[src/rtl/rv32i_writeback_stage.sv]
// Writeback merge of single-cycle EX results and buffered LSU load results into
// one registered register-file write per cycle, plus a load busy scoreboard.
module rv32i_writeback_stage #(
  parameter int XLEN_P       = 32,
  parameter int DEPTH_P      = 32,
  parameter int ADDR_WIDTH_P = 5
) (
  input  logic                    clk_i,
  input  logic                    rst_ni,
  input  logic                    ex_valid_i,
  input  logic [ADDR_WIDTH_P-1:0] ex_rd_addr_i,
  input  logic [XLEN_P-1:0]       ex_wdata_i,
  input  logic                    lsu_valid_i,
  output logic                    lsu_ready_o,
  input  logic [ADDR_WIDTH_P-1:0] lsu_rd_addr_i,
  input  logic [XLEN_P-1:0]       lsu_wdata_i,
  input  logic                    issue_lsu_i,
  input  logic [ADDR_WIDTH_P-1:0] issue_rd_i,
  input  logic [ADDR_WIDTH_P-1:0] chk_rs1_i,
  input  logic [ADDR_WIDTH_P-1:0] chk_rs2_i,
  input  logic [ADDR_WIDTH_P-1:0] chk_rd_i,
  output logic                    hazard_o,
  output logic [DEPTH_P-1:0]      busy_o,
  output logic                    rd_we_o,
  output logic [ADDR_WIDTH_P-1:0] rd_addr_o,
  output logic [XLEN_P-1:0]       rd_wdata_o
);

  logic                    ex_write;
  logic                    lsu_accept;
  logic                    hold_drain;
  logic                    lsu_commit;
  logic                    issue_write;
  logic                    hold_valid_q;
  logic [ADDR_WIDTH_P-1:0] hold_addr_q;
  logic [XLEN_P-1:0]       hold_data_q;
  logic [DEPTH_P-1:0]      busy_q;
  logic [DEPTH_P-1:0]      busy_d;

  // Register 0 never reads as busy, whatever the vector holds.
  function automatic logic is_busy(input logic [DEPTH_P-1:0]      vec,
                                   input logic [ADDR_WIDTH_P-1:0] addr);
    is_busy = 1'b0;
    for (int i = 1; i < DEPTH_P; i++) begin
      if (32'(addr) == i) is_busy = vec[i];
    end
  endfunction

  assign ex_write    = ex_valid_i && (ex_rd_addr_i != '0);
  assign issue_write = issue_lsu_i && (issue_rd_i != '0);
  assign hold_drain  = hold_valid_q && !ex_write;
  assign lsu_commit  = hold_drain && (hold_addr_q != '0);
  assign lsu_ready_o = rst_ni && (!hold_valid_q || !ex_write);
  assign lsu_accept  = lsu_valid_i && lsu_ready_o;

  assign hazard_o = is_busy(busy_q, chk_rs1_i) | is_busy(busy_q, chk_rs2_i) |
                    is_busy(busy_q, chk_rd_i);
  assign busy_o   = busy_q;

  // Set is applied after clear so a newly issued load keeps its register busy.
  always_comb begin
    busy_d = busy_q;
    for (int i = 1; i < DEPTH_P; i++) begin
      if (lsu_commit && (32'(hold_addr_q) == i)) busy_d[i] = 1'b0;
      if (issue_write && (32'(issue_rd_i) == i)) busy_d[i] = 1'b1;
    end
    busy_d[0] = 1'b0;
  end

  always_ff @(posedge clk_i or negedge rst_ni) begin
    if (!rst_ni) begin
      busy_q       <= '0;
      hold_valid_q <= 1'b0;
    end else begin
      busy_q <= busy_d;
      if (lsu_accept)      hold_valid_q <= 1'b1;
      else if (hold_drain) hold_valid_q <= 1'b0;
    end
  end

  always_ff @(posedge clk_i) begin
    if (lsu_accept) begin
      hold_addr_q <= lsu_rd_addr_i;
      hold_data_q <= lsu_wdata_i;
    end
  end

  // EX has strict priority; the address/data outputs hold when nothing is written.
  always_ff @(posedge clk_i or negedge rst_ni) begin
    if (!rst_ni) begin
      rd_we_o    <= 1'b0;
      rd_addr_o  <= '0;
      rd_wdata_o <= '0;
    end else begin
      rd_we_o <= ex_write || lsu_commit;
      if (ex_write) begin
        rd_addr_o  <= ex_rd_addr_i;
        rd_wdata_o <= ex_wdata_i;
      end else if (lsu_commit) begin
        rd_addr_o  <= hold_addr_q;
        rd_wdata_o <= hold_data_q;
      end
    end
  end

`ifndef SYNTHESIS
  localparam logic [ADDR_WIDTH_P:0] DEPTH_LIMIT = (ADDR_WIDTH_P + 1)'(DEPTH_P);

  function automatic logic addr_ok(input logic [ADDR_WIDTH_P-1:0] addr);
    addr_ok = {1'b0, addr} < DEPTH_LIMIT;
  endfunction

  a_ex_to_busy: assert property (@(posedge clk_i) disable iff (!rst_ni)
    ex_write |-> !is_busy(busy_q, ex_rd_addr_i));

  a_addr_range: assert property (@(posedge clk_i) disable iff (!rst_ni)
    (!ex_valid_i || addr_ok(ex_rd_addr_i)) && (!lsu_valid_i || addr_ok(lsu_rd_addr_i)) &&
    (!issue_lsu_i || addr_ok(issue_rd_i)) && addr_ok(chk_rs1_i) &&
    addr_ok(chk_rs2_i) && addr_ok(chk_rd_i));

  a_lsu_hold: assert property (@(posedge clk_i) disable iff (!rst_ni)
    ($past(rst_ni) && $past(lsu_valid_i && !lsu_ready_o)) |-> lsu_valid_i);
`endif

endmodule

[config.mk]
export PLATFORM = ihp-sg13g2
export DESIGN_NAME = rv32i_writeback_stage
export DESIGN_NICKNAME = d
export VERILOG_FILES = /design/src/rtl/rv32i_writeback_stage.sv
export SDC_FILE = /design/constraint.sdc
export NUM_CORES = 1
export LEC_CHECK = 0
export ABC_AREA = 1
export CAP_MARGIN = 10
export CORE_AREA = 18 18 195 163
export CTS_CLUSTER_SIZE = 6
export DETAILED_ROUTE_END_ITERATION = 8
export DIE_AREA = 0 0 213 181
export DONT_BUFFER_PORTS = 1
export PLACE_DENSITY = 0.62
export SLEW_MARGIN = 20
export SYNTH_ARGS = -nofsm -noshare
export SYNTH_HDL_FRONTEND = slang
export SYNTH_SLANG_ARGS = --single-unit
[constraint.sdc]
create_clock -name clk_i -period 1.1 [get_ports clk_i]
set_clock_uncertainty 0.2 [all_clocks]
set_input_delay 0.165 -clock clk_i [delete_from_list [all_inputs] [get_ports clk_i]]
set_output_delay 0.165 -clock clk_i [all_outputs]
set_load 0.02 [all_outputs]
==> key figures, run 1 <==
Drt
  – First-pass DRT Iterations: 4
  – Detail Route Antenna Nets: 0
  – Vias per inst: 5.587
  – DRT Wirelength: 31,400 µm
  – Routed vias: 6,503
  – DR iter-0 viols: 352
  – Post-route DRC: 0
  – Drt wl/cell: 26.98 µm

Logic synthesis
  – Mapped Cells: 826
  – Post-synthesis simple-gate area fraction: 31.35%
  – Compound-Gate Fraction of Synth Area: 11.72%
  – Post-synth design cell area: 0.01107 mm²
  – Largest family of logic cells by synthesized area: simple AND/OR/NAND/NOR gates
  – XOR/XNOR Fraction of Synth Area: 0%
  – Register bit total from synthesis: 107
  – Top post-synthesis cells by area: dfrbpq_1 47%, nand2_1 11%, o21ai_1 10%
  – Synth warn: 1
  – Post-synthesis mux area share: 0%
  – Post-synth top area share: 47.34%
  – Post-synthesis sequential area ratio: 47.34%
  – Post-synth top area cell: dfrbpq_1
  – Mean area per synthesized cell: 13.41 µm²
  – Yosys cell types: 26

Global routing
  – Metal4 usage: 0.09074%
  – First-pass GRT wire length: 45,600 µm
  – Largest net degree at the start of global routing: 72
  – Grt ovf: 0
  – GR Util Metal2: 23.73%
  – Most Used Layer, Global Route: Metal2
  – Initial antenna violation count: 0
  – Metal3 usage: 18.10%
  – Gr usage total: 10.35%
  – Vias in the first global route: 6,533

Placed design
  – Post-DP HPWL: 22,510 µm
  – Placer Congestion: 0.5311
  – Placed Cells: 1,017
  – Placed cell area: 0.01280 mm²
  – Buffers on Ports: 0

Timing
  – Final count of pins violating max slew: 0
  – Final worst-path setup slack: -0.4335 ns
  – Hold WS: -0.2357 ns
  – Pins over their fanout limit: 1
  – Final Setup Violations: 51
  – Shortest period the worst path allows: 1.533 ns
  – Max Fclk: 652.1 MHz
  – Final Hold Viols: 70
  – RSZ-0062 raised after global routing: true
  – Fin crit share: 139.4%
  – Slew @ Worst Pin: 0.2341 ns
  – Max_slew headroom: 90.66%

Layout
  – Fill count: 1,255
  – Ant diodes: 0
  – Share of post-route cells with drive strength above 1: 21.74%
  – Nets@finish: 1,250
  – Final Cell Area: 0.01642 mm²
  – Layout Cells excl Fill: 1,164
  – Area Overhead vs Synth: 48.26%
  – Register area: 0.005294 mm²
  – Area of the multi-input gates: 0.005040 mm²

Power
  – Pwr Density: 827.0 mW/mm²
  – Leak: 708.1 nW
  – Worst vdd ir: 14.09 mV

Clock tree
  – # clock sinks: 107
  – CTS tree: built
  – Cts hold-fix bufs: 82
  – Clock latency reported for the late side of the worst-skew pair: 0.30 ns
  – TritonCTS Buffers: 17
  – H-tree depth: 4
  – Clock slew at reported path FFs: 0.03 ns
  – Maximum root-to-sink buffer count: 2
  – Clk root buf: buf_8

Run
  – Max Cap Viol: 0

Floorplanning
  – I/O pin count: 171
  – Taps Inserted: 0
  – Die W: 213 µm
  – # rows: 38
  – Core area: 0.02537 mm²
  – Die Span Y: 181 µm
  – Die Footprint: 0.03855 mm²
  – Initial Utilization: 43.64%

Worst setup path
  – Worst setup SP type: flop
  – Crit-path max FO: 4
  – CP Capture Type: primary output
  – Crit path DAT: 1.17 ns
  – Crit path required time: 0.73 ns
  – CP Class: reg -> out

Status
  – Failing checks: negative hold slack, max-fanout violations, negative setup slack
  – Status: finished, violations left

Worst hold path
  – Hold WC Path Type: in -> async
cell type report:
| cell class | instances | share of cell area, % |
|---|---|---|
| timing repair buffer | 302 | 25.67 |
| sequential | 107 | 32.25 |
| inverter | 110 | 4.520 |
| multi-input combinational | 575 | 30.70 |
| clock buffer | 27 | 5.007 |
| clock inverter | 5 | 0.1658 |
| tie | 38 | 1.680 |
logic make-up after synthesis:
family | count (synthesis)
buffers and inverters | 142
DFF | 107
and+or+nand+nor | 432
AOI/OAI and AO/OA | 143
other | 2
final timing paths:
check | from | end | slack [ns] | cells after the start
setup reg to reg | hold_addr_q[0]$_DFFE_PP_ | rd_wdata_o[30]$_DFFE_PN0P_ | -0.23 | 8
max in group asynchronous | rst_ni | busy_o[9]$_DFFE_PN0P_ | 0.87 | 0
hold / removal | rst_ni | rd_wdata_o[24]$_DFFE_PN0P_ | -0.24 | 0
min in group clk_i | issue_lsu_i | busy_o[8]$_DFFE_PN0P_ | 0.04 | 4
setup / recovery | busy_o[17]$_DFFE_PN0P_ | hazard_o | -0.43 | 10
hold reg to reg | hold_data_q[13]$_DFFE_PP_ | hold_data_q[13]$_DFFE_PP_ | 0.09 | 2
critical path, stage by stage, from the launching register on:
cell and delay, ns:
dfrbpq_2 0.20, buf_2 0.09, nand2_1 0.04, nand2_1 0.05
nand2_1 0.04, nand2_1 0.05, nor2_1 0.08, nand3_1 0.09
nand2_1 0.05, nand3_1 0.09, buf_4 0.11
where the power goes:
part	switching, mW	internal [mW]
sequential	0.647	6.23
clock	1.17	2.29
combinational	1.53	1.70
total	3.35	10.2
cell usage after synthesis:
library cell / n
tiehi: 1
and2_1: 3
nand2_1: 172
a21oi_1: 21
nor3_2: 3
inv_8: 1
nor2b_1: 7
nand2b_1: 1
nand3b_1: 1
tielo: 1
buf_4: 5
nand4_1: 1
dfrbpq_1: 107
nor2_2: 2
inv_2: 2
buf_1: 11
nor2_1: 103
buf_2: 7
inv_4: 1
nor4_1: 4
inv_1: 106
o21ai_1: 122
buf_8: 9
nand3_1: 85
nand2_2: 7
nor3_1: 43
cell usage in the layout (no fill, tap or decap), drive strengths merged:
| master | synthesis | layout |
|---|---|---|
| nand3 | 85 | 85 |
| tiehi | 1 | 37 |
| o21ai | 122 | 122 |
| nand2 | 179 | 179 |
| nor2b | 7 | 7 |
| dlygate4sd2 | 0 | 5 |
| a21oi | 21 | 21 |
| and2 | 3 | 3 |
| nor2 | 105 | 105 |
| nand3b | 1 | 1 |
| nand2b | 1 | 1 |
| nor3 | 46 | 46 |
| nor4 | 4 | 4 |
| dlygate4sd3 | 0 | 77 |
| dfrbpq | 107 | 107 |
| tielo | 1 | 1 |
| nand4 | 1 | 1 |
| buf | 32 | 247 |
| inv | 110 | 115 |
layer usage:
layer | wire length, µm | vias up | part of all wire (%)
Metal1 | - | 3380 | -
Metal2 | 15480 | 2933 | 49
Metal3 | 14860 | 185 | 47
Metal4 | 1021 | 5 | 3.3
Metal5 | 41 | - | 0.13
registers in the layout, indices dropped and copies added, names as in the netlist:
register,cells
busy_o,31
rd_addr_o,5
hold_data_q,32
hold_valid_q,1
rd_wdata_o,32
hold_addr_q,5
rd_we_o,1
through the flow:
step           TNS [ns]  power, mW  setup WS, ns  util (%)
6_report         -7.183      13.58       -0.4335     64.70
4_1_cts          -12.14      12.99       -0.4352     61.22
2_1_floorplan    -12.32      7.794       -0.1522         -
5_1_grt          -10.82      14.09       -0.5534     64.70
3_5_place_dp     -14.50      8.942       -0.2494     50.46
3_3_place_gp     -13.13      8.911       -0.2179     50.46
timing repair:
action	CTS	global route
pin swaps	22	51
endpoints found under the setup margin	91	130
setup buffers	19	28
endpoints found under the hold margin	176	70
gates resized for setup	97	120
Note: power is estimated with default switching activity, not from simulation.
==> run 2, diff against run 1 <==
clock period = 1.2 ns   (was 1.1 ns; I/O delays follow)
==> run 2 against run 1 <==
The run still ends with negative hold slack, max-fanout violations, negative setup slack unresolved. Via count is 3.0% lower. Final cell count shrank 3.1%. Clock power fell by 7.5%. Largest cell class unchanged. Worst hold slack improved by 0.042 ns. Non-clock buffer count fell by 36. Global-route usage is essentially flat. Largest power group unchanged.
==> key figures, run 2 (same netlist as run 1, synthesis figures left out) <==
Timing
  – Final Hold Viols: 70
  – Slew @ Worst Pin: 0.2565 ns
  – Final worst-path setup slack: -0.3657 ns
  – RSZ-0062 raised after global routing: true
  – Max Fclk: 638.7 MHz
  – Final count of pins violating max slew: 0
  – Final Setup Violations: 20
  – Hold WS: -0.1934 ns
  – Max_slew headroom: 89.77%
  – Fin crit share: 130.5%
  – Pins over their fanout limit: 1
  – Shortest period the worst path allows: 1.566 ns

Placed design
  – Placer Congestion: 0.5392
  – Post-DP HPWL: 22,360 µm
  – Buffers on Ports: 0

Status
  – Failing checks: negative hold slack, max-fanout violations, negative setup slack
  – Status: finished, violations left

Global routing
  – Largest net degree at the start of global routing: 72
  – Grt ovf: 0
  – Vias in the first global route: 6,484
  – Most Used Layer, Global Route: Metal2
  – First-pass GRT wire length: 45,530 µm
  – Gr usage total: 10.35%
  – GR Util Metal2: 24.19%
  – Metal3 usage: 17.80%
  – Metal4 usage: 0%
  – Initial antenna violation count: 0

Worst setup path
  – Crit path required time: 0.82 ns
  – CP Class: reg -> out
  – CP Capture Type: primary output
  – Worst setup SP type: flop
  – Crit path DAT: 1.19 ns
  – Crit-path max FO: 5

Drt
  – Post-route DRC: 0
  – DR iter-0 viols: 341
  – Vias per inst: 5.595
  – Metal4 wire length: 732 µm
  – Metal3 WL: 14,290 µm
  – WL Metal2: 15,230 µm
  – Detail Route Antenna Nets: 0
  – First-pass DRT Iterations: 5
  – DRT Wirelength: 30,250 µm
  – Drt wl/cell: 26.82 µm
  – Routed vias: 6,311

Run
  – Max Cap Viol: 0

Clock tree
  – Cts hold-fix bufs: 82
  – Clk root buf: buf_8
  – Clock slew at reported path FFs: 0.03 ns
  – TritonCTS Buffers: 17
  – Clock latency reported for the late side of the worst-skew pair: 0.30 ns
  – # clock sinks: 107
  – Maximum root-to-sink buffer count: 2
  – CTS tree: built
  – H-tree depth: 4

Floorplanning
  – Core area: 0.02537 mm²
  – Initial Utilization: 43.64%
  – Die W: 213 µm
  – Taps Inserted: 0
  – Die Span Y: 181 µm
  – I/O pin count: 171
  – # rows: 38
  – Die Footprint: 0.03855 mm²

Layout
  – Commonest non-fill, non-tap cells in the layout: 137 x nand2_1, 134 x buf_1, 122 x o21ai_1, 93 x inv_1, 91 x nor2_1
  – Util after Layout: 61.07%
  – Ant diodes: 0
  – Area Overhead vs Synth: 39.93%
  – Nets@finish: 1,214
  – Most common cell after layout, fill and taps aside: nand2_1
  – Share of post-route cells with drive strength above 1: 17.20%

Power
  – Pwr Density: 762.0 mW/mm²
  – Worst vdd ir: 26.21 mV
  – Leak: 725.9 nW

Worst hold path
  – Hold WC Path Type: in -> async
run 2: cell types whose count changed in the layout (fill, tap and decap cells not counted), moves of 3 or more:
| cell | before | now |
|---|---|---|
| buf_8 | 57 | 28 |
| buf_2 | 36 | 20 |
| buf_1 | 121 | 134 |
| nor2_1 | 85 | 91 |
| nor2_2 | 20 | 14 |
| dfrbpq_1 | 78 | 82 |
| dfrbpq_2 | 29 | 25 |
| nand2_1 | 141 | 137 |
| nand2_2 | 38 | 42 |
| dlygate4sd2_1 | 5 | 2 |
| inv_2 | 11 | 14 |
| inv_8 | 4 | 1 |
run 2: critical path, stage by stage (launching register included):
cell	delay, ns
dfrbpq_2	0.22
nand2_1	0.05
o21ai_1	0.05
nand2_1	0.05
nand2_1	0.05
nor2b_1	0.08
nand3_1	0.10
nand2_1	0.07
nand3_1	0.11
buf_4	0.11
run 2: stage by stage:
| step | setup TNS, ns | instance area [µm²] | cells | setup WS, ns | power, mW |
|---|---|---|---|---|---|
| final | -0.6366 | 15500 | 1128 | -0.3657 | 11.81 |
| after global placement | -7.102 | 12680 | 1003 | -0.1407 | 8.139 |
| after global routing | -4.765 | 15500 | 1128 | -0.4568 | 12.30 |
| after detailed placement | -8.621 | 12680 | 1003 | -0.1510 | 8.157 |
| after CTS | -4.396 | 15160 | 1122 | -0.3527 | 11.70 |
| after floorplan | -3.809 | 11630 | 862 | -0.06721 | 7.154 |
run 2: worst paths after layout:
check / startpoint / to / slack [ns] / cells past startpoint
setup / recovery: busy_o[4]$_DFFE_PN0P_ / hazard_o / -0.37 / 9
hold / removal: rst_ni / busy_o[8]$_DFFE_PN0P_ / -0.19 / 0
setup reg to reg: hold_addr_q[2]$_DFFE_PP_ / rd_wdata_o[4]$_DFFE_PN0P_ / -0.06 / 8
hold reg to reg: hold_data_q[17]$_DFFE_PP_ / hold_data_q[17]$_DFFE_PP_ / 0.09 / 2
max in group asynchronous: rst_ni / busy_o[24]$_DFFE_PN0P_ / 0.95 / 0
min in group clk_i: issue_lsu_i / busy_o[1]$_DFFE_PN0P_ / 0.04 / 4
run 2: layout make-up:
class                   count  area [µm²]
repair buffers            266        3364
clock inverters             5       27.22
fillers                  1382        9878
tie cells                  38       275.8
clock buffers              27       821.9
multi-input cells         575        5020
inverters                 110       698.5
flip-flops and latches    107        5287
run 2: metal layers:
metal   share of wire [%]  vias up
Metal1                  -     3310
Metal4                2.4        0
Metal3                 47      147
Metal2                 50     2854
Metal5                  0        -
run 2: what timing repair did:
item | in CTS | in global routing
hold endpoints to repair | 176 | 70
resized for setup | 54 | 57
setup buffers | 6 | 13
pin swaps | 16 | 26
setup endpoints to repair | 38 | 112
run 2: power breakdown:
part | internal, mW | switching (mW) | total (mW)
Clock | 2.10 | 1.10 | 3.20
Sequential | 5.70 | 0.581 | 6.29
Combinational | 1.06 | 1.27 | 2.32
Total | 8.86 | 2.94 | 11.8
==> run 3, diff against run 2 <==
ABC_AREA = not set   (was 1)
CORE_AREA = 18 18 190 159   (was 18 18 195 163)
DIE_AREA = 0 0 208 177   (was 0 0 213 181)
PLACE_DENSITY = 0.63   (was 0.62)
==> run 3 against run 2 <==
The flow still finishes with violations (negative hold slack, max-fanout violations, negative setup slack). Synthesized cell count down 27%. Worst hold slack worse by 0.022 ns. Flip-flop and latch count unchanged. Sequential power up 2%. Clock power down 5%. Global-route usage down 0.15 points. Via count down 7.8%. Total power up 3.4%. Area after synthesis down 5.3%. Critical path depth down 2. Critical path type unchanged.
==> key figures, run 3 <==
Clock tree
  – H-tree depth: 4
  – Clk root buf: buf_8
  – Maximum root-to-sink buffer count: 2
  – TritonCTS Buffers: 17
  – Clock slew at reported path FFs: 0.03 ns
  – CTS tree: built
  – # clock sinks: 107
  – Clock latency reported for the late side of the worst-skew pair: 0.30 ns

Floorplanning
  – Core area: 0.02397 mm²
  – Initial Utilization: 43.77%
  – Die Footprint: 0.03682 mm²
  – I/O pin count: 171
  – # rows: 37
  – Die W: 208 µm
  – Taps Inserted: 0
  – Die Span Y: 177 µm

Worst setup path
  – CP Class: reg -> out
  – Worst stage delay on the critical path: 0.22 ns
  – Crit-path max FO: 4
  – Count of buffer and inverter cells on the critical path: 1
  – Crit path cell chain: mux4_1 > nor2_2 > nor3_2 > nor4_2 > a21o_1 > nand3b_1 > buf_4
  – Critical Path Start: busy_o[28]$_DFFE_PN0P_
  – Crit path required time: 0.82 ns
  – Worst setup SP type: flop
  – CP max stage cell: mux4_1
  – R2r startpoint: hold_addr_q[1]$_DFFE_PP_
  – CP Capture Type: primary output
  – CP delay by family, top: simple AND/OR/NAND/NOR gates
  – Crit path DAT: 1.30 ns

Timing
  – Fin crit share: 140.4%
  – Max_slew headroom: 88.72%
  – Slew @ Worst Pin: 0.2827 ns
  – Hold WS: -0.2153 ns
  – TNS Setup: -7.669 ns
  – Final worst-path setup slack: -0.4849 ns
  – RSZ-0062 raised after global routing: true
  – Final Setup Violations: 90
  – Final Hold Viols: 70
  – Final count of pins violating max slew: 0
  – Shortest period the worst path allows: 1.685 ns
  – Max Fclk: 593.5 MHz
  – Pins over their fanout limit: 1

Logic synthesis
  – Synth warn: 1
  – Yosys cell types: 34
  – Post-synthesis sequential area ratio: 49.97%
  – Post-synth design cell area: 0.01049 mm²
  – Post-synth top area cell: dfrbpq_1
  – Post-synth top area share: 49.97%
  – Top-count cell post-synth: o21ai_1
  – Top cells by count, synth: 112 x o21ai_1, 107 x dfrbpq_1, 54 x nand2_1
  – Mapped Cells: 607
  – Mean area per synthesized cell: 17.28 µm²
  – Ys flop type: dfrbpq_1
  – Top post-synthesis cells by area: dfrbpq_1 50%, o21ai_1 9.7%, mux2_1 8.1%
  – Register bit total from synthesis: 107

Layout
  – Nets@finish: 994
  – Share of post-route cells with drive strength above 1: 18.93%
  – Util after Layout: 62.50%
  – Fill count: 1,130
  – Area Overhead vs Synth: 42.79%
  – Layout Cells excl Fill: 898
  – Most common cell after layout, fill and taps aside: buf_1
  – Ant diodes: 0
  – Commonest non-fill, non-tap cells in the layout: 116 x buf_1, 112 x o21ai_1, 84 x dfrbpq_1, 82 x dlygate4sd3_1, 51 x nand2_1

Power
  – Worst vdd ir: 6.897 mV
  – Pwr Density: 814.7 mW/mm²
  – Leak: 708.2 nW
  – Total power: 12.20 mW

Global routing
  – Vias in the first global route: 5,796
  – First-pass GRT wire length: 42,540 µm
  – Metal4 usage: 0.4335%
  – Grt ovf: 0
  – Largest net degree at the start of global routing: 73
  – Most Used Layer, Global Route: Metal2
  – Metal3 usage: 15.63%
  – Gr usage total: 10.20%
  – GR Util Metal2: 25.82%
  – Initial antenna violation count: 0

Drt
  – DRT Wirelength: 29,820 µm
  – Vias per inst: 6.480
  – Post-route DRC: 0
  – Drt wl/cell: 33.21 µm
  – Routed vias: 5,819
  – DR iter-0 viols: 547
  – First-pass DRT Iterations: 4
  – Metal3 WL: 12,540 µm
  – WL Metal2: 15,360 µm
  – Detail Route Antenna Nets: 0
  – Metal4 wire length: 1896 µm

Placed design
  – Buffers on Ports: 0
  – Placer Congestion: 0.5518
  – Post-DP HPWL: 20,510 µm
  – Placed Cells: 762

Status
  – Status: finished, violations left
  – Failing checks: negative hold slack, max-fanout violations, negative setup slack

Run
  – Max Cap Viol: 0

Worst hold path
  – Hold WC Path Type: in -> async
run 3: cell count changes in the layout (fill, tap and decap cells not counted), moves of 34 or more:
cell | previous run | this run
inv_1 | 93 | 23
nor2_1 | 91 | 11
a21oi_2 | 0 | 34
nand2_2 | 42 | 4
mux2_1 | 0 | 47
nor3_1 | 39 | 2
nand2_1 | 137 | 51
nand3_1 | 85 | 20
and2_1 | 2 | 45
run 3: kinds of logic after synthesis:
logic type | share of synthesized area [%]
compound gates | 16.51
other cells | 0.1384
buf+inv | 6.226
simple gates | 16.48
flops | 49.97
mux | 10.67
run 3: final cells by class:
| type | instances | area [µm²] | area share (%) |
|---|---|---|---|
| Sequential cell | 107 | 5284 | 35.27 |
| Multi-Input combinational cell | 432 | 4830 | 32.24 |
| Timing Repair Buffer | 280 | 3698 | 24.69 |
| Clock buffer | 17 | 749.3 | 5.002 |
| Tie cell | 38 | 275.8 | 1.841 |
| Inverter | 19 | 116.1 | 0.7752 |
| Clock inverter | 5 | 27.22 | 0.1817 |
run 3: worst paths after layout:
path / end / slack (ns) / depth (start not counted)
setup / recovery: hazard_o / -0.48 / 7
hold / removal: rd_wdata_o[11]$_DFFE_PN0P_ / -0.22 / 0
setup reg to reg: rd_wdata_o[21]$_DFFE_PN0P_ / -0.23 / 9
hold reg to reg: rd_wdata_o[26]$_DFFE_PN0P_ / 0.12 / 2
max in group asynchronous: busy_o[17]$_DFFE_PN0P_ / 0.95 / 0
min in group clk_i: busy_o[30]$_DFFE_PN0P_ / 0.01 / 4
run 3: per-layer routing:
| metal | share of wire, % | vias up |
|---|---|---|
| Metal1 | - | 2771 |
| Metal5 | 0.094 | - |
| Metal2 | 52 | 2754 |
| Metal3 | 42 | 287 |
| Metal4 | 6.4 | 7 |
run 3: where the power goes:
| part | switching [mW] | internal (mW) | total [mW] |
|---|---|---|---|
| Combinational | 1.31 | 1.46 | 2.77 |
| Clock | 1.03 | 2.01 | 3.04 |
| Sequential | 0.629 | 5.77 | 6.39 |
run 3: per-stage QoR:
stage | area (µm²) | hold WS [ns] | setup WS [ns]
detailed placement | 11730 | 0.08206 | -0.3339
floorplan | 10820 | 0.07557 | -0.2083
finish | 14980 | -0.2153 | -0.4849
global route | 14980 | -0.2075 | -0.5718
global placement | 11730 | 0.07753 | -0.2927
CTS | 14380 | -0.2163 | -0.4996
run 3: timing repair:
action                                 in CTS  in global routing
pin swaps                                  23                 34
endpoints found under the hold margin     175                 75
setup buffers                              23                 15
resized for setup                          59                 82
hold buffers                               84                  2
setup endpoints to repair                  51                119
